The PDK used here is ASAP7 with modified .lib files: the timing, capacitance and power values were changed, while the .lef, .gds and wire RC files are unchanged. All results below are for the modified .lib, and differ from what the original PDK gives.

**src/rtl/sht21_bcd_convert.sv**
```systemverilog
// SHT21 raw word to signed fixed-point BCD (hundredths of degC or %RH).
// Shift-add multiply, offset subtract with sign/clamp, then double-dabble.
module sht21_bcd_convert #(
    parameter int DIGITS = 4
) (
    input  logic                  clk,
    input  logic                  rst_n,
    input  logic                  start,
    input  logic                  com_sig,
    input  logic [15:0]           readData,
    output logic                  busy,
    output logic                  done,
    output logic                  negative,
    output logic                  overflow,
    output logic [4*DIGITS-1:0]   displaydata,
    output logic [2:0]            dbg_state
);

    localparam int DW = 4 * DIGITS;
    // The BCD work field is fixed at 6 digits so any legal DIGITS can be sliced from it.
    localparam int BW = 24;

    function automatic int unsigned pow10(input int n);
        int unsigned p;
        p = 1;
        for (int i = 0; i < n; i++) p = p * 10;
        return p;
    endfunction

    localparam int unsigned LIMIT = pow10(DIGITS);

    typedef enum logic [2:0] {
        S_IDLE = 3'd0,
        S_MUL  = 3'd1,
        S_SUB  = 3'd2,
        S_BCD  = 3'd3,
        S_DONE = 3'd4
    } state_t;

    state_t       state;
    logic [3:0]   cnt;
    logic         is_temp;
    logic [15:0]  mplier;
    logic [30:0]  mcand;
    logic [30:0]  acc;
    logic [13:0]  mag;
    logic         neg_r;
    logic         ovf_r;
    logic [BW-1:0] bcd;

    logic [BW-1:0] bcd_adj;
    logic [15:0]   offset;
    logic [15:0]   r_diff;
    logic [15:0]   r_abs;
    logic [13:0]   mag_next;
    logic          neg_next;
    logic          ovf_next;

    assign dbg_state = state;

    // Add-3 correction applied before each double-dabble shift.
    always_comb begin
        bcd_adj = bcd;
        for (int i = 0; i < BW / 4; i++) begin
            if (bcd[4*i +: 4] >= 4'd5) bcd_adj[4*i +: 4] = bcd[4*i +: 4] + 4'd3;
        end
    end

    always_comb begin
        offset   = is_temp ? 16'd4685 : 16'd600;
        r_diff   = {1'b0, acc[30:16]} - offset;
        r_abs    = 16'd0 - r_diff;
        mag_next = r_diff[13:0];
        neg_next = 1'b0;
        if (r_diff[15]) begin
            // Below zero: temperature reports magnitude, humidity clamps to 0.
            if (is_temp) begin
                mag_next = r_abs[13:0];
                neg_next = 1'b1;
            end else begin
                mag_next = 14'd0;
            end
        end
        ovf_next = (32'(mag_next) >= 32'(LIMIT));
    end

    always_ff @(posedge clk or negedge rst_n) begin
        if (!rst_n) begin
            state       <= S_IDLE;
            cnt         <= 4'd0;
            is_temp     <= 1'b0;
            mplier      <= 16'd0;
            mcand       <= 31'd0;
            acc         <= 31'd0;
            mag         <= 14'd0;
            neg_r       <= 1'b0;
            ovf_r       <= 1'b0;
            bcd         <= '0;
            busy        <= 1'b0;
            done        <= 1'b0;
            negative    <= 1'b0;
            overflow    <= 1'b0;
            displaydata <= '0;
        end else begin
            done <= 1'b0;
            case (state)
                S_IDLE: begin
                    if (start) begin
                        is_temp <= com_sig;
                        mplier  <= com_sig ? 16'd17572 : 16'd12500;
                        mcand   <= {15'd0, readData[15:2], 2'b00};
                        acc     <= 31'd0;
                        cnt     <= 4'd0;
                        busy    <= 1'b1;
                        state   <= S_MUL;
                    end
                end
                S_MUL: begin
                    if (mplier[0]) acc <= acc + mcand;
                    mplier <= mplier >> 1;
                    mcand  <= mcand << 1;
                    cnt    <= cnt + 4'd1;
                    if (cnt == 4'd15) state <= S_SUB;
                end
                S_SUB: begin
                    mag   <= mag_next;
                    neg_r <= neg_next;
                    ovf_r <= ovf_next;
                    bcd   <= '0;
                    cnt   <= 4'd0;
                    state <= S_BCD;
                end
                S_BCD: begin
                    bcd <= {bcd_adj[BW-2:0], mag[13]};
                    mag <= mag << 1;
                    cnt <= cnt + 4'd1;
                    if (cnt == 4'd13) state <= S_DONE;
                end
                S_DONE: begin
                    displaydata <= ovf_r ? {DIGITS{4'h9}} : bcd[DW-1:0];
                    negative    <= neg_r;
                    overflow    <= ovf_r;
                    done        <= 1'b1;
                    busy        <= 1'b0;
                    state       <= S_IDLE;
                end
                default: state <= S_IDLE;
            endcase
        end
    end

endmodule
```
**config.mk**
```make
export PLATFORM = asap7
export DESIGN_NAME = sht21_bcd_convert
export DESIGN_NICKNAME = d
export VERILOG_FILES = /design/src/rtl/sht21_bcd_convert.sv
export SDC_FILE = /design/constraint.sdc
export NUM_CORES = 1
export LEC_CHECK = 0
export BC_NLDM_LIB_FILES = /design/modified/asap7sc7p5t_AO_RVT_FF_nldm_211120.lib /design/modified/asap7sc7p5t_INVBUF_RVT_FF_nldm_220122.lib /design/modified/asap7sc7p5t_OA_RVT_FF_nldm_211120.lib /design/modified/asap7sc7p5t_SIMPLE_RVT_FF_nldm_211120.lib /design/modified/asap7sc7p5t_SEQ_RVT_FF_nldm_220123.lib
export BUFFER_PORTS_ARGS = -buffer_cell BUFx2_ASAP7_75t_R
export CAP_MARGIN = 20
export CORE_MARGIN = 1
export CORE_UTILIZATION = 55
export CORNER = BC
export CTS_BUF_LIST = BUFx16f_ASAP7_75t_R
export DETAILED_ROUTE_END_ITERATION = 12
export PLACE_DENSITY_LB_ADDON = 0.1
export SYNTH_ARGS = -nofsm -noshare
export SYNTH_HDL_FRONTEND = slang
export SYNTH_SLANG_ARGS = --single-unit
```
**constraint.sdc**
```tcl
# times in ps, capacitances in fF
create_clock -name clk -period 330 [get_ports clk]
set_input_delay 16.5 -clock clk [delete_from_list [all_inputs] [get_ports clk]]
set_output_delay 16.5 -clock clk [all_outputs]
set_load 3 [all_outputs]
```
**asap7_excerpts/config.mk**
```make
# From asap7/config.mk (excerpt)
# The design's config.mk overrides what is set with ?=.
export DONT_USE_CELLS          = *x1p*_ASAP7* *xp*_ASAP7*
export DONT_USE_CELLS          += SDF* ICG*
export IO_PLACER_H             ?= M4
export IO_PLACER_V             ?= M5
export PLACE_DENSITY ?= 0.60
export MIN_ROUTING_LAYER       ?= M2
export MIN_CLK_ROUTING_LAYER   ?= M4
export MAX_ROUTING_LAYER       ?= M7
```
**asap7_excerpts/tech.lef**
```lef
# From asap7/lef/asap7_tech_1x_201209.lef (excerpt)
LAYER M2
  TYPE ROUTING ;
  DIRECTION HORIZONTAL ;
  WIDTH 0.018 ;
  PITCH 0.045 0.036 ;
END M2
LAYER M3
  TYPE ROUTING ;
  DIRECTION VERTICAL ;
  PITCH 0.036 ;
  WIDTH 0.018 ;
END M3
LAYER M4
  TYPE ROUTING ;
  DIRECTION HORIZONTAL ;
  PITCH 0.048 ;
  WIDTH 0.024 ;
END M4
LAYER M5
  TYPE ROUTING ;
  DIRECTION VERTICAL ;
  PITCH 0.048 ;
  WIDTH 0.024 ;
END M5
LAYER M6
  TYPE ROUTING ;
  DIRECTION HORIZONTAL ;
  PITCH 0.064 ;
  WIDTH 0.032 ;
END M6
LAYER M7
  TYPE ROUTING ;
  DIRECTION VERTICAL ;
  PITCH 0.064 ;
  WIDTH 0.032 ;
  TYPE ROUTING ;
  DIRECTION VERTICAL ;
END M7
# From asap7/lef/asap7sc7p5t_28_R_1x_220121a.lef (excerpt)
SITE asap7sc7p5t
  CLASS CORE ;
  SIZE 0.054 BY 0.270 ;
END asap7sc7p5t
```
**asap7_excerpts/setRC.tcl**
```tcl
# From asap7/setRC.tcl (excerpt)
# kohm/um and fF/um, for estimates until the routed wires are extracted.
set_layer_rc -layer M2 -resistance 4.62311E-02 -capacitance 1.84542E-01
set_layer_rc -layer M3 -resistance 3.63251E-02 -capacitance 1.53955E-01
set_layer_rc -layer M4 -resistance 2.03083E-02 -capacitance 1.89434E-01
set_layer_rc -layer M5 -resistance 1.93005E-02 -capacitance 1.71593E-01
set_layer_rc -layer M6 -resistance 1.18619E-02 -capacitance 1.76146E-01
set_layer_rc -layer M7 -resistance 1.25311E-02 -capacitance 1.47030E-01
set_wire_rc -signal -resistance 3.23151E-02 -capacitance 1.73323E-01
set_wire_rc -clock -resistance 5.13971E-02 -capacitance 1.44549E-01
```
**asap7_excerpts/modified/cells.lib**
```liberty
/* modified .lib: these are not the original PDK's values */
/* An excerpt, not the whole library; the values are the modified ones that the flow read. It holds,
   for a selection of cell families, the type with the most instances after synthesis of the first
   run. It also covers part of the worst setup path after layout of the first run. Delay tables are
   given for some arcs of that path, cut to the rows and columns near its slews and loads. Of an
   arc's conditions, only those that set its delay on the path are kept. Further tables are
   examples, with their first few index points only. All files have the units and conditions of the
   first. Other cells, attributes and tables are omitted. */
/* /design/modified/asap7sc7p5t_AO_RVT_FF_nldm_211120.lib (modified) */
library (asap7sc7p5t_AO_RVT_FF_nldm_211120) {
  delay_model : table_lookup;
  capacitive_load_unit (1,ff);
  leakage_power_unit : "1pW";
  time_unit : "1ps";
  voltage_unit : "1V";
  nom_voltage : 0.77;
  lu_table_template (delay_template_7x7_x1) {
    variable_1 : input_net_transition;
    variable_2 : total_output_net_capacitance;
  }
  power_lut_template (power_template_7x7_x1) {
    variable_1 : input_transition_time;
    variable_2 : total_output_net_capacitance;
  }
  cell (AO21x1_ASAP7_75t_R) {
    area : 0.08748;
    leakage_power () {
      value : 106.62;
    }
    pin (Y) {
      direction : output;
      function : "(A1 * A2) + (B)";
      max_capacitance : 46.08;
      timing () {
        related_pin : "B";
        timing_sense : positive_unate;
        timing_type : combinational;
        when : "(!A1 * A2)";
        cell_rise (delay_template_7x7_x1) {
          index_1 ("5, 10, 20");
          index_2 ("0.72, 1.44, 2.88");
          values ( \
            "8.68812, 10.4813, 13.7723", \
            "9.93871, 11.7083, 15.0096", \
            "11.7208, 13.5269, 16.8612" \
          );
        }
      }
      internal_power () {
        related_pin : "B";
        when : "(!A1 * !A2)";
        rise_power (power_template_7x7_x1) {
          index_1 ("5, 10");
          index_2 ("0.72, 1.44");
          values ( \
            "0.179371, 0.187809", \
            "0.170758, 0.177702" \
          );
        }
      }
    }
    pin (A1) {
      direction : input;
      capacitance : 0.595208;
    }
    pin (A2) {
      direction : input;
      capacitance : 0.608806;
    }
    pin (B) {
      direction : input;
      capacitance : 0.609084;
    }
  }
}
/* /design/modified/asap7sc7p5t_INVBUF_RVT_FF_nldm_220122.lib (modified) */
library (asap7sc7p5t_INVBUF_RVT_FF_nldm_211120) {
  lu_table_template (delay_template_7x7_x1) {
    variable_1 : input_net_transition;
    variable_2 : total_output_net_capacitance;
  }
  cell (BUFx2_ASAP7_75t_R) {
    area : 0.0729;
    leakage_power () {
      value : 63.4944;
    }
    pin (Y) {
      direction : output;
      function : "A";
      max_capacitance : 92.16;
      timing () {
        related_pin : "A";
        timing_sense : positive_unate;
        timing_type : combinational;
        cell_rise (delay_template_7x7_x1) {
          index_1 ("5, 10");
          index_2 ("1.44, 2.88, 5.76");
          values ( \
            "8.34145, 9.84477, 12.5105", \
            "9.34375, 10.8432, 13.5106" \
          );
        }
      }
    }
    pin (A) {
      direction : input;
      capacitance : 0.646287;
    }
  }
  cell (INVx1_ASAP7_75t_R) {
    area : 0.04374;
    leakage_power () {
      value : 35.5517;
    }
    pin (Y) {
      direction : output;
      function : "!A";
      max_capacitance : 46.08;
      timing () {
        related_pin : "A";
        timing_sense : negative_unate;
        timing_type : combinational;
        cell_rise (delay_template_7x7_x1) {
          index_1 ("20, 40");
          index_2 ("0.72, 1.44, 2.88");
          values ( \
            "9.38125, 12.479, 17.3602", \
            "12.5092, 16.6171, 23.156" \
          );
        }
      }
    }
    pin (A) {
      direction : input;
      capacitance : 0.888831;
    }
  }
}
/* /design/modified/asap7sc7p5t_OA_RVT_FF_nldm_211120.lib (modified) */
library (asap7sc7p5t_OA_RVT_FF_nldm_211120) {
  lu_table_template (delay_template_7x7_x1) {
    variable_1 : input_net_transition;
    variable_2 : total_output_net_capacitance;
  }
  power_lut_template (power_template_7x7_x1) {
    variable_1 : input_transition_time;
    variable_2 : total_output_net_capacitance;
  }
  cell (OA211x2_ASAP7_75t_R) {
    area : 0.11664;
    pin (Y) {
      direction : output;
      function : "(A1 * B * C) + (A2 * B * C)";
      max_capacitance : 92.16;
      timing () {
        related_pin : "A1";
        timing_sense : positive_unate;
        timing_type : combinational;
        cell_fall (delay_template_7x7_x1) {
          index_1 ("10, 20");
          index_2 ("1.44, 2.88");
          values ( \
            "20.1085, 22.5145", \
            "21.9621, 24.3536" \
          );
        }
      }
    }
    pin (A1) {
      direction : input;
      capacitance : 0.703516;
    }
    pin (A2) {
      direction : input;
      capacitance : 0.741545;
    }
    pin (B) {
      direction : input;
      capacitance : 0.568122;
    }
    pin (C) {
      direction : input;
      capacitance : 0.581439;
    }
  }
  cell (OAI21x1_ASAP7_75t_R) {
    area : 0.11664;
    leakage_power () {
      value : 70.5124;
    }
    pin (Y) {
      direction : output;
      function : "(!A1 * !A2) + (!B)";
      max_capacitance : 46.08;
      internal_power () {
        related_pin : "B";
        when : "(!A1 * A2)";
        rise_power (power_template_7x7_x1) {
          index_1 ("5, 10");
          index_2 ("0.72, 1.44");
          values ( \
            "0.71733, 0.7312", \
            "0.700712, 0.709082" \
          );
        }
      }
    }
    pin (A1) {
      direction : input;
      capacitance : 1.61097;
    }
    pin (A2) {
      direction : input;
      capacitance : 1.4026;
    }
    pin (B) {
      direction : input;
      capacitance : 1.79256;
    }
  }
}
/* /design/modified/asap7sc7p5t_SIMPLE_RVT_FF_nldm_211120.lib (modified) */
library (asap7sc7p5t_SIMPLE_RVT_FF_nldm_250407) {
  lu_table_template (delay_template_7x7) {
    variable_1 : input_net_transition;
    variable_2 : total_output_net_capacitance;
  }
  cell (AND3x1_ASAP7_75t_R) {
    area : 0.08748;
    cell_leakage_power : 49.6514;
    leakage_power () {
      value : 49.6514;
    }
    pin (Y) {
      direction : output;
      function : "(A * B * C)";
      max_capacitance : 46.08;
      timing () {
        related_pin : "B";
        timing_sense : positive_unate;
        timing_type : combinational;
        cell_fall (delay_template_7x7) {
          index_1 ("10, 20, 40");
          index_2 ("1.44, 2.88");
          values ( \
            "11.8264, 14.7064", \
            "14.0547, 16.9695", \
            "17.1166, 20.0733" \
          );
        }
      }
    }
    pin (A) {
      direction : input;
      capacitance : 0.823186;
    }
    pin (B) {
      direction : input;
      capacitance : 0.771683;
    }
    pin (C) {
      direction : input;
      capacitance : 0.813225;
    }
  }
  cell (MAJx2_ASAP7_75t_R) {
    area : 0.13122;
    cell_leakage_power : 184.012;
    leakage_power () {
      value : 184.012;
    }
    pin (Y) {
      direction : output;
      function : "(A * B) + (A * C) + (B * C)";
      max_capacitance : 92.16;
      timing () {
        related_pin : "C";
        timing_sense : positive_unate;
        timing_type : combinational;
        when : "(!A * B)";
        cell_fall (delay_template_7x7) {
          index_1 ("5, 10, 20, 40");
          index_2 ("1.44, 2.88, 5.76");
          values ( \
            "19.4787, 22.0238, 26.22", \
            "20.8327, 23.3755, 27.5774", \
            "23.2751, 25.8125, 30.0167", \
            "27.2151, 29.8201, 34.1" \
          );
        }
      }
    }
    pin (A) {
      direction : input;
      capacitance : 0.673291;
    }
    pin (B) {
      direction : input;
      capacitance : 1.27571;
    }
    pin (C) {
      direction : input;
      capacitance : 1.0986;
    }
  }
  cell (NAND2x1_ASAP7_75t_R) {
    area : 0.08748;
    cell_leakage_power : 52.5764;
    leakage_power () {
      value : 52.5764;
    }
    pin (Y) {
      direction : output;
      function : "(!A) + (!B)";
      max_capacitance : 46.08;
      timing () {
        related_pin : "A";
        timing_sense : negative_unate;
        timing_type : combinational;
        cell_rise (delay_template_7x7) {
          index_1 ("5, 10");
          index_2 ("0.72, 1.44");
          values ( \
            "4.65296, 5.85432", \
            "5.63639, 6.84492" \
          );
        }
      }
    }
    pin (A) {
      direction : input;
      capacitance : 1.26241;
    }
    pin (B) {
      direction : input;
      capacitance : 1.26424;
    }
  }
  cell (NOR2x1_ASAP7_75t_R) {
    area : 0.08748;
    cell_leakage_power : 59.6348;
    leakage_power () {
      value : 59.6348;
    }
    pin (Y) {
      direction : output;
      function : "(!A * !B)";
      max_capacitance : 46.08;
      timing () {
        related_pin : "A";
        timing_sense : negative_unate;
        timing_type : combinational;
        cell_rise (delay_template_7x7) {
          index_1 ("5, 10, 20");
          index_2 ("0.72, 1.44, 2.88");
          values ( \
            "4.32459, 5.52863, 7.88357", \
            "5.10138, 6.34385, 8.71057", \
            "6.10214, 7.5835, 10.2133" \
          );
        }
      }
    }
    pin (A) {
      direction : input;
      capacitance : 1.1766;
    }
    pin (B) {
      direction : input;
      capacitance : 1.19253;
    }
  }
  cell (OR3x1_ASAP7_75t_R) {
    area : 0.08748;
    cell_leakage_power : 61.8857;
    leakage_power () {
      value : 61.8857;
    }
    pin (Y) {
      direction : output;
      function : "(A) + (B) + (C)";
      max_capacitance : 46.08;
    }
    pin (A) {
      direction : input;
      capacitance : 0.699454;
    }
    pin (B) {
      direction : input;
      capacitance : 0.65611;
    }
    pin (C) {
      direction : input;
      capacitance : 0.691507;
    }
  }
  cell (OR5x1_ASAP7_75t_R) {
    area : 0.11664;
    pin (Y) {
      direction : output;
      function : "(A) + (B) + (C) + (D) + (E)";
      max_capacitance : 46.08;
      timing () {
        related_pin : "C";
        timing_sense : positive_unate;
        timing_type : combinational;
        cell_fall (delay_template_7x7) {
          index_1 ("10, 20");
          index_2 ("1.44, 2.88");
          values ( \
            "20.9918, 24.1858", \
            "22.1028, 25.2953" \
          );
        }
      }
    }
    pin (A) {
      direction : input;
      capacitance : 0.607054;
    }
    pin (B) {
      direction : input;
      capacitance : 0.559051;
    }
    pin (C) {
      direction : input;
      capacitance : 0.556907;
    }
    pin (D) {
      direction : input;
      capacitance : 0.557342;
    }
    pin (E) {
      direction : input;
      capacitance : 0.600964;
    }
  }
  cell (TIEHIx1_ASAP7_75t_R) {
    area : 0.04374;
    cell_leakage_power : 0.873494;
    leakage_power () {
      value : 0.873494;
    }
    pin (H) {
      direction : output;
      function : "1";
    }
  }
  cell (XOR2x2_ASAP7_75t_R) {
    area : 0.16038;
    cell_leakage_power : 140.371;
    leakage_power () {
      value : 140.371;
    }
    pin (Y) {
      direction : output;
      function : "(A * !B) + (!A * B)";
      max_capacitance : 92.16;
      timing () {
        related_pin : "B";
        timing_sense : non_unate;
        timing_type : combinational;
        cell_rise (delay_template_7x7) {
          index_1 ("5, 10");
          index_2 ("1.44, 2.88");
          values ( \
            "26.6071, 29.5394", \
            "28.4392, 31.3799" \
          );
        }
      }
    }
    pin (A) {
      direction : input;
      capacitance : 1.04562;
    }
    pin (B) {
      direction : input;
      capacitance : 1.13583;
    }
  }
}
/* /design/modified/asap7sc7p5t_SEQ_RVT_FF_nldm_220123.lib (modified) */
library (asap7sc7p5t_SEQ_RVT_FF_nldm_220123) {
  lu_table_template (delay_template_7x7) {
    variable_1 : input_net_transition;
    variable_2 : total_output_net_capacitance;
  }
  power_lut_template (passive_power_template_7x1) {
    variable_1 : input_transition_time;
  }
  cell (DFFASRHQNx1_ASAP7_75t_R) {
    area : 0.37908;
    leakage_power () {
      value : 127.75;
    }
    pin (QN) {
      direction : output;
      function : "IQN";
      max_capacitance : 46.08;
      timing () {
        related_pin : "CLK";
        timing_sense : non_unate;
        timing_type : rising_edge;
        cell_fall (delay_template_7x7) {
          index_1 ("5, 10");
          index_2 ("2.88, 5.76");
          values ( \
            "30.8594, 37.2173", \
            "31.8744, 38.2304" \
          );
        }
      }
    }
    pin (CLK) {
      direction : input;
      capacitance : 0.553467;
      internal_power () {
        when : "(!D * !RESETN * !SETN * !QN)";
        rise_power (passive_power_template_7x1) {
          index_1 ("5, 10");
          values ( \
            "0.337845, 0.332957" \
          );
        }
      }
    }
    pin (D) {
      direction : input;
      capacitance : 0.685772;
    }
    pin (RESETN) {
      direction : input;
      capacitance : 0.8832;
    }
    pin (SETN) {
      direction : input;
      capacitance : 1.28091;
    }
    ff (IQN,IQNN) {
      clear : "!SETN";
      clocked_on : "CLK";
      next_state : "!D";
      preset : "!RESETN";
    }
  }
}
```
The following results are with the modified .lib, not the original.
## The excerpt's cells in the synthesized netlist of the first run

Cells by type:

| cell | number | area (um^2) |
|---|---|---|
| DFFASRHQNx1 | 133 | 50.418 |
| INVx1 | 84 | 3.674 |
| BUFx2 | 74 | 5.395 |
| AO21x1 | 66 | 5.774 |
| NAND2x1 | 65 | 5.686 |
| OR3x1 | 58 | 5.074 |
| OAI21x1 | 54 | 6.299 |
| AND3x1 | 46 | 4.024 |
| OA211x2 | 39 | 4.549 |
| XOR2x2 | 29 | 4.651 |
| MAJx2 | 27 | 3.543 |
| NOR2x1 | 18 | 1.575 |
| OR5x1 | 3 | 0.350 |
| TIEHIx1 | 1 | 0.044 |
| other types (33) | 268 | 32.995 |
| all cells | 965 | 134.049 |

## Worst setup path after layout of the first run, arc by arc

With extracted wires. A load is pins plus wire; the timer also models wire resistance, so a delay can differ from the table's value at that load.

| start of the path | value |
|---|---|
| path type | flip-flop to flip-flop |
| clock arrival at the launching flip-flop | 33.4 ps |

Arcs:

| cell | pins | edge in and out | input wire delay (ps) | input transition (ps) | load (fF) | cell delay (ps) | arrival at the output (ps) |
|---|---|---|---|---|---|---|---|
| DFFASRHQNx1 | CLK->QN | rise->fall | 0.0 | 8.5 | 4.21 | 34.3 | 67.7 |
| INVx1 | A->Y | fall->rise | 0.2 | 23.1 | 2.38 | 16.4 | 84.4 |
| FAx1 | B->CON | rise->fall | 0.2 | 21.4 | 2.34 | 23.6 | 108.2 |
| MAJx2 | C->Y | fall->fall | 0.1 | 32.2 | 1.19 | 25.2 | 133.5 |
| MAJx2 | C->Y | fall->fall | 0.1 | 8.6 | 2.96 | 23.0 | 156.5 |
| OA211x2 | A1->Y | fall->fall | 0.4 | 13.2 | 2.78 | 22.8 | 179.7 |
| OR5x1 | C->Y | fall->fall | 0.3 | 12.7 | 1.86 | 22.1 | 202.2 |
| AND3x1 | B->Y | fall->fall | 0.2 | 11.2 | 2.82 | 14.7 | 217.1 |
| OA21x2 | A1->Y | fall->fall | 0.2 | 13.7 | 2.47 | 17.6 | 234.9 |
| XOR2x2 | B->Y | fall->rise | 0.3 | 9.5 | 2.37 | 30.1 | 265.3 |
| AND3x1 | C->Y | rise->rise | 0.1 | 13.5 | 0.72 | 14.9 | 280.4 |
| AO21x1 | B->Y | rise->rise | 0.1 | 8.5 | 0.75 | 9.6 | 290.0 |

| end of the path | value |
|---|---|
| arrival | 290.1 ps |
| required time | 349.7 ps |
| slack | 59.6 ps |

The following results are with the modified .lib, not the original.
==> results of run 1 <==
## state kept, by name, indices dropped and copies added (netlist names), 3 cells and up
register and flops:
acc 29, bcd 16, cnt 4, dbg_state 3, displaydata 16, mag 14
mcand 29, mplier 15
## kinds of logic after synthesis
family / Yosys count / share of synthesized area (%)
AO/OA/AOI/OAI: 303 / 26.3
XOR/XNOR: 61 / 7.35
adder cells (fa/ha/maj): 28 / 2.80
buffers and inverters: 164 / 7.25
flip-flops: 133 / 37.6
other: 1 / 0.0326
AND/OR/NAND/NOR: 275 / 18.7
## area by class of cell
cell class / instances / area, µm² / area share (%)
multi-input cells: 667 / 73.9 / 49.5
flip-flops and latches: 133 / 50.4 / 33.8
clock buffers: 21 / 6.74 / 4.51
tie cells: 133 / 5.82 / 3.90
repair buffers: 57 / 4.52 / 3.03
inverters: 84 / 3.67 / 2.46
well taps: 114 / 3.32 / 2.23
clock inverters: 11 / 0.889 / 0.596
## cells in the mapped netlist, drive strengths merged
cell,count,share of area (%)
AND2,22,1.4
AOI21,38,3.3
AND4,13,0.99
OAI21,54,4.7
AO21,68,4.5
AOI211,1,0.13
NAND2,66,4.4
INV,84,2.7
TIEHI,1,0.033
AO221,9,0.99
AO22,7,0.69
OA21,39,3.0
OA222,2,0.26
BUF,80,4.5
OA31,2,0.33
NOR3,1,0.12
AND5,1,0.087
AO33,1,0.11
OA22,7,0.76
XOR2,30,3.6
AO31,3,0.52
OR4,5,0.38
AO211,1,0.17
DFFASRHQN,133,38
AND3,47,3.1
MAJ,27,2.6
FA,1,0.15
OAI22,29,3.2
OR3,58,3.8
OA211,39,3.4
OR2,35,2.3
OR5,3,0.26
NOR2,18,1.2
AOI221,1,0.15
NAND3,6,0.72
XNOR2,31,3.8
AO32,2,0.17
## how the worst min path moves through the flow
stage               startpoint         end  cells after the start
floorplan                rst_n     acc[10]                      0
global placement         rst_n     acc[14]                      1
detailed placement       rst_n   mcand[14]                      1
CTS                    com_sig  mplier[14]                      3
global route           com_sig  mplier[14]                      3
finish                 com_sig  mplier[14]                      3
## power breakdown
part	switching, mW	total [mW]	internal, mW
Clock	0.351	0.909	0.557
Combinational	1.56	3.42	1.87
Sequential	0.495	1.40	0.908
## metal layers
layer  vias to the layer above  wire length [µm]
M7                           -                 0
M6                           0                 0
M5                           0                34
M4                          39               176
M3                         400              1290
M2                        5212               907
M1                        3467                 -
## stage by stage
step	util (%)	setup WS [ps]	hold WS [ps]	power, mW	cell area [µm²]
global placement	59.0	67.2	24.4	4.80	141
floorplan	-	76.7	5.34	4.64	140
finish	62.4	59.6	1.98	5.74	149
CTS	62.4	59.3	1.01	5.74	149
global route	62.4	54.0	2.21	5.91	149
detailed placement	59.0	65.4	24.4	4.83	141
## tightest hold or removal path, delay by kind of cell
family,cells,cell delay (ps)
buf+inv,1,7
simple gates,2,19
## what timing repair did
action,in CTS,in global routing
endpoints found under the setup margin,0,0
endpoints found under the hold margin,19,0
gates resized for setup,0,0
hold buffers,4,0
==> key figures, run 1 <==
Status
  • Status: finished, final reports clean

Cells and area
  • Inserted Diodes: 0
  • Layout Cells excl Fill: 1220
  • Filler cell count in the final layout: 1306
  • Share of cells above drive strength 1: 29.5%
  • Final-stage net count: 1114
  • Area Growth Syn to Fin: 11.3%
  • Most frequent cells in the layout: 133 x DFFASRHQNx1, 133 x TIEHIx1, 86 x INVx1, 66 x AO21x1, 65 x NAND2x1

Floorplan
  • Die ar.: 310 µm²
  • Die Y: 17.6 µm
  • FP Rows: 57
  • I/O pin cnt: 43
  • Core Region: 239 µm²
  • Initial core utilization: 56.0%
  • Die width: 17.6 µm

Synthesis
  • Yosys cell types: 47
  • Cell Area, Synth: 134 µm²
  • Cells after synthesis: 965
  • #FFs+latches synth: 133
  • Ys Warns: 1
  • Mean post-synth cell area: 0.139 µm²
  • Register area share after synthesis: 37.6%

Timing
  • Relative max-transition margin: 60.3%
  • Slew Limit Fails: 0
  • Setup TNS: 0 ps
  • Final setup fails: 0
  • Clock Skew: 5.71 ps
  • Max frequency: 3.70 GHz
  • RSZ-0062 raised after global routing: false
  • Final Hold Viols: 0
  • Period utilisation layout: 81.9%
  • Worst-Margin Slew: 127 ps
  • Final Critical Period: 270 ps

Setup path
  • Kind of critical path: flip-flop to flip-flop
  • Critical Path RT: 350 ps
  • Worst Setup End Kind: flip-flop
  • Critical Path Stages: 11
  • Critical path arrival: 290 ps
  • Crit-path max cell delay: 34 ps
  • Setup crit start kind: flip-flop
  • Reg2reg path depth: 11
  • Crit path buf inv count: 1
  • Worst setup endpoint: acc[22]
  • CP max stage cell: DFFASRHQNx1
  • Worst-path cell chain: INVx1 -> FAx1 -> MAJx2 -> MAJx2 -> OA211x2 -> OR5x1 -> AND3x1 -> OA21x2 -> XOR2x2 -> AND3x1 -> AO21x1
  • R2R Setup Slk: 60 ps
  • Critical Path Source: acc[3]
  • CP Max Fanout: 4
  • CP top delay family: adder cells
  • Worst r2r dst: acc[22]
  • RR Startpoint: acc[3]

Global route
  • M2 GRT Util: 22.5%
  • M3 Use GR: 20.9%
  • Number of global-route vias before repair: 8314
  • Grt M4 use: 2.30%
  • Grt ovf: 0
  • Largest net degree at the start of global routing: 80
  • Gr busiest metal: M2
  • Global-route usage over all layers: 9.74%
  • First-pass GRT wire length: 3950 µm

Clock network
  • Clk sinks: 133
  • H-tree depth: 4
  • CTS clock-pin slew for the worst setup and hold paths: 8 ps
  • CTS tree: built
  • Clk Latency, worst-skew pair: 34 ps
  • Total clock buffers created by CTS: 17
  • CTS Buffer Depth: 2
  • Setup Fix Bufs, Post-CTS: 0
  • Root buffer cell: BUFx16f

Power
  • Peak VDD IR: 0.0116 V
  • Pwr dens: 38400 nW/µm²
  • Leakage: 70.1 nW

Routing
  • Via/cell ratio: 7.47
  • Final ANT Viol Nets: 0
  • Via count: 9118
  • WL final: 2410 µm
  • DRT iter0 DRCs: 245
  • Routed wire length per instance: 1.97 µm
  • Pre-antenna DRT Iters: 4
  • DR DRC count: 0

Placed design
  • Final HPWL DP: 1680 µm
  • Placed cell count: 1184
  • GPL Wtd Cong: 0.562
  • # port buffers: 40

Min path
  • HP Class: input pin to flip-flop

Job
  • Max Cap Violations: 0
Note: power is estimated with default switching activity, not from simulation.
==> run 2, diff against run 1 <==
ABC_AREA = 1   (was unset)
clock period = 225 ps   (was 330 ps; I/O delays follow)
The following results are with the modified .lib, not the original.
==> run 2 against run 1 <==
The run now ends with hold timing unresolved; sequential cell count unchanged; clock skew up 13 ps; die area down 3.6%; clock power up 50%; count of clock-buffer cells in the layout down 1; combinational power up 18%; register-to-register slack worse by 56 ps; critical endpoint is now ovf_r.
==> key figures, run 2 <==
Clock network
  • Total clock buffers created by CTS: 17 (unchanged)
  • Clk sinks: 133 (unchanged)
  • H-tree depth: 4 (unchanged)
  • Clk Latency, worst-skew pair: 45 ps (was 34 ps)
  • CTS Buffer Depth: 2 (unchanged)
  • CTS clock-pin slew for the worst setup and hold paths: 10 ps (was 8 ps)
  • Root buffer cell: BUFx16f (unchanged)
  • CTS tree: built (unchanged)

Setup path
  • CP top delay family: simple AND/OR/NAND/NOR gates (was adder cells)
  • Worst setup endpoint: ovf_r (was acc[22])
  • Crit path buf inv count: 1 (unchanged)
  • Critical Path Source: acc[20] (was acc[3])
  • Critical Path Stages: 17 (was 11)
  • Worst Setup End Kind: flip-flop (unchanged)
  • Worst-path cell chain: INVx2 -> NAND2x2 -> AND2x4 -> NAND2x2 -> NAND2x2 -> NAND2x2 -> AOI21x1 -> NOR2x2 -> NOR3x2 -> NAND2x1 -> NAND2x1 -> NOR2x1 -> NAND2x1 -> NAND3x1 -> NAND2x1 -> NAND2x1 -> NAND2x1 (was INVx1 -> FAx1 -> MAJx2 -> MAJx2 -> OA211x2 -> OR5x1 -> AND3x1 -> OA21x2 -> XOR2x2 -> AND3x1 -> AO21x1)
  • CP max stage cell: DFFASRHQNx1 (unchanged)
  • Crit path top cell by count: NAND2x1
  • Setup crit start kind: flip-flop (unchanged)
  • Critical path arrival: 238 ps (was 290 ps)
  • RR Startpoint: acc[20] (was acc[3])
  • Critical Path RT: 242 ps (was 350 ps)
  • Crit-path max cell delay: 38 ps (was 34 ps)
  • CP Max Fanout: 7 (was 4)
  • R2R Setup Slk: 4 ps (was 60 ps)
  • Kind of critical path: flip-flop to flip-flop (unchanged)
  • Worst r2r dst: ovf_r (was acc[22])
  • Reg2reg path depth: 17 (was 11)

Timing
  • Slew Limit Fails: 0 (unchanged)
  • Relative max-transition margin: 62.8% (was 60.3%)
  • Worst-Margin Slew: 119 ps (was 127 ps)
  • Final setup fails: 0 (unchanged)
  • RSZ-0062 raised after global routing: false (unchanged)
  • Post-layout worst setup margin: 3.78 ps (was 59.6 ps)
  • Max frequency: 4.52 GHz (was 3.70 GHz)
  • Final Critical Period: 221 ps (was 270 ps)
  • Period utilisation layout: 98.3% (was 81.9%)
  • Clock Skew: 19.0 ps (was 5.71 ps)
  • Setup TNS: 0 ps (unchanged)
  • Final Hold Viols: 3 (was 0)
  • Worst Hold Slack: -1.82 ps (was 1.98 ps)

Routing
  • Final ANT Viol Nets: 0 (unchanged)
  • WL M4: 167 µm (was 176 µm)
  • Via/cell ratio: 6.68 (was 7.47)
  • Routed wire length per instance: 1.74 µm (was 1.97 µm)
  • DRT M2 WL: 912 µm (was 907 µm)
  • DRT iter0 DRCs: 173 (was 245)
  • Via count: 8804 (was 9118)
  • Pre-antenna DRT Iters: 4 (unchanged)
  • WL final: 2300 µm (was 2410 µm)
  • DR DRC count: 0 (unchanged)
  • Routed wl M3: 1180 µm (was 1290 µm)

Min path
  • WHS Path Cells: 4 (was 3)
  • HP Class: input pin to flip-flop (unchanged)

Global route
  • Number of global-route vias before repair: 8203 (was 8314)
  • First-pass GRT wire length: 3800 µm (was 3950 µm)
  • Global-route usage over all layers: 9.57% (was 9.74%)
  • Grt ovf: 0 (unchanged)
  • Largest net degree at the start of global routing: 68 (was 80)

Synthesis
  • Most frequent cell after synthesis: INVx1 (was DFFASRHQNx1)
  • Synth top area share: 39.2% (was 37.6%)
  • Top cells by count, synth: 168 x INVx1, 155 x NAND2x1, 133 x DFFASRHQNx1 (was 133 x DFFASRHQNx1, 84 x INVx1, 74 x BUFx2)
  • Synth async-reset ratio: 100% (unchanged)
  • Register area share after synthesis: 39.2% (was 37.6%)
  • Main synth FF type: DFFASRHQNx1 (unchanged)
  • Ys Warns: 1 (unchanged)
  • #FFs+latches synth: 133 (unchanged)
  • Yosys cell types: 39 (was 47)
  • Mean post-synth cell area: 0.131 µm² (was 0.139 µm²)
  • Cell Area, Synth: 129 µm² (was 134 µm²)
  • Cells after synthesis: 979 (was 965)
  • Area leader, netlist: DFFASRHQNx1 (unchanged)
  • Largest cells by area after synthesis: DFFASRHQNx1 39%, NAND2x1 11%, NOR2x1 6.3%, AO32x1 6.3%, INVx1 5.7% (was DFFASRHQNx1 38%, OAI21x1 4.7%, AO21x1 4.3%, NAND2x1 4.2%, BUFx2 4.0%)

Cells and area
  • Commonest non-fill, non-tap cell in the layout: INVx1
  • Most frequent cells in the layout: 168 x INVx1, 155 x NAND2x1, 133 x DFFASRHQNx1, 133 x TIEHIx1, 93 x NOR2x1 (was 133 x DFFASRHQNx1, 133 x TIEHIx1, 86 x INVx1, 66 x AO21x1, 65 x NAND2x1)
  • Filler cell count in the final layout: 1247 (was 1306)
  • Fin area: 151 µm² (was 149 µm²)
  • Top Registers: acc: 29 flops, mcand: 29 flops (unchanged)
  • Share of cells above drive strength 1: 21.7% (was 29.5%)
  • Final-stage net count: 1213 (was 1114)
  • Inserted Diodes: 0 (unchanged)
  • Area Growth Syn to Fin: 17.3% (was 11.3%)

Status
  • Failing checks: hold timing
  • Status: finished with violations (was finished, final reports clean)

Power
  • Total power: 7.07 mW (was 5.74 mW)
  • Peak VDD IR: 0.0144 V (was 0.0116 V)
  • Pwr dens: 46900 nW/µm² (was 38400 nW/µm²)
  • Leakage: 70.4 nW (was 70.1 nW)

Placed design
  • GPL Wtd Cong: 0.565 (was 0.562)
  • Final HPWL DP: 1670 µm (was 1680 µm)
  • Area after DPL: 140 µm² (was 141 µm²)
  • # port buffers: 40 (unchanged)
  • Dpl ws: 13.5 ps (was 65.4 ps)

Floorplan
  • I/O pin cnt: 43 (unchanged)
  • Die width: 17.3 µm (was 17.6 µm)
  • FP Rows: 56 (was 57)
  • Core Region: 230 µm² (was 239 µm²)
  • Die ar.: 299 µm² (was 310 µm²)
  • Die Y: 17.3 µm (was 17.6 µm)
  • Initial core utilization: 55.8% (was 56.0%)

Job
  • Max Cap Violations: 0 (unchanged)
[run 2: cell types whose count changed in the layout (fill, tap and decap cells not counted), moves of 35 or more]
cell	before	now
OR3x1	58	3
NOR2x1	18	93
OAI21x1	54	11
NAND2x1	65	155
OA211x2	39	1
BUFx2	44	79
INVx1	86	168
AO32x1	2	69
[run 2: cell families after synthesis]
kind of cell / count (synthesis) / share of synthesized area [%]
xor gates and xnor gates: 36 / 4.53
adders and majority gates: 9 / 0.975
DFF: 133 / 39.2
and+or+nand+nor: 349 / 26.1
other: 1 / 0.0340
AOI/OAI and AO/OA: 234 / 20.6
buffers and inverters: 217 / 8.54
[run 2: cell type report]
type | instances | area [µm²] | share of cell area [%]
Clock buffer | 20 | 6.42 | 4.26
Clock inverter | 12 | 1.84 | 1.22
Inverter | 175 | 7.80 | 5.18
Multi-Input combinational cell | 628 | 67.1 | 44.5
Sequential cell | 133 | 50.4 | 33.5
Tap cell | 112 | 3.27 | 2.17
Tie cell | 133 | 5.82 | 3.86
Timing Repair Buffer | 104 | 8.06 | 5.35
[run 2: how the worst min path moves through the flow]
stage                       from  slack (ps)         to
floorplan                  rst_n        0.09    acc[10]
global placement    readData[12]          23  mcand[12]
detailed placement  readData[11]          23  mcand[11]
CTS                 readData[14]         0.3  mcand[14]
global route             com_sig         0.7  mplier[4]
finish               readData[8]          -2   mcand[8]
[run 2: per-layer routing]
metal  GRT usage (%)  vias up  share of wire, %
M4              1.81       37               7.3
M1                 -     3494                 -
M3              20.0      391                51
M5              1.95        0               1.5
M7                 0        -                 0
M6                 0        0                 0
M2              22.9     4882                40
[run 2: per-stage QoR]
step	util [%]	instances
6_report	65.5	1317
4_1_cts	65.1	1307
3_5_place_dp	60.6	1245
2_1_floorplan	-	1111
3_3_place_gp	60.6	1245
5_1_grt	65.5	1317
[run 2: power breakdown]
| group | total [mW] | internal, mW | switching (mW) |
|---|---|---|---|
| Sequential | 1.66 | 1.26 | 0.403 |
| Clock | 1.36 | 0.809 | 0.550 |
| Combinational | 4.05 | 1.77 | 2.27 |
[run 2: what timing repair did]
action / CTS / global route
hold endpoints to repair: 93 / 14
hold buffers: 30 / 9
resized for setup: 0 / 1
setup buffers: 0 / 1
setup endpoints to repair: 0 / 3
[run 2: tightest hold or removal path: stages]
cell,delay [ps]
BUFx2,7
BUFx2,7
AO32x1,12
AO21x1,11
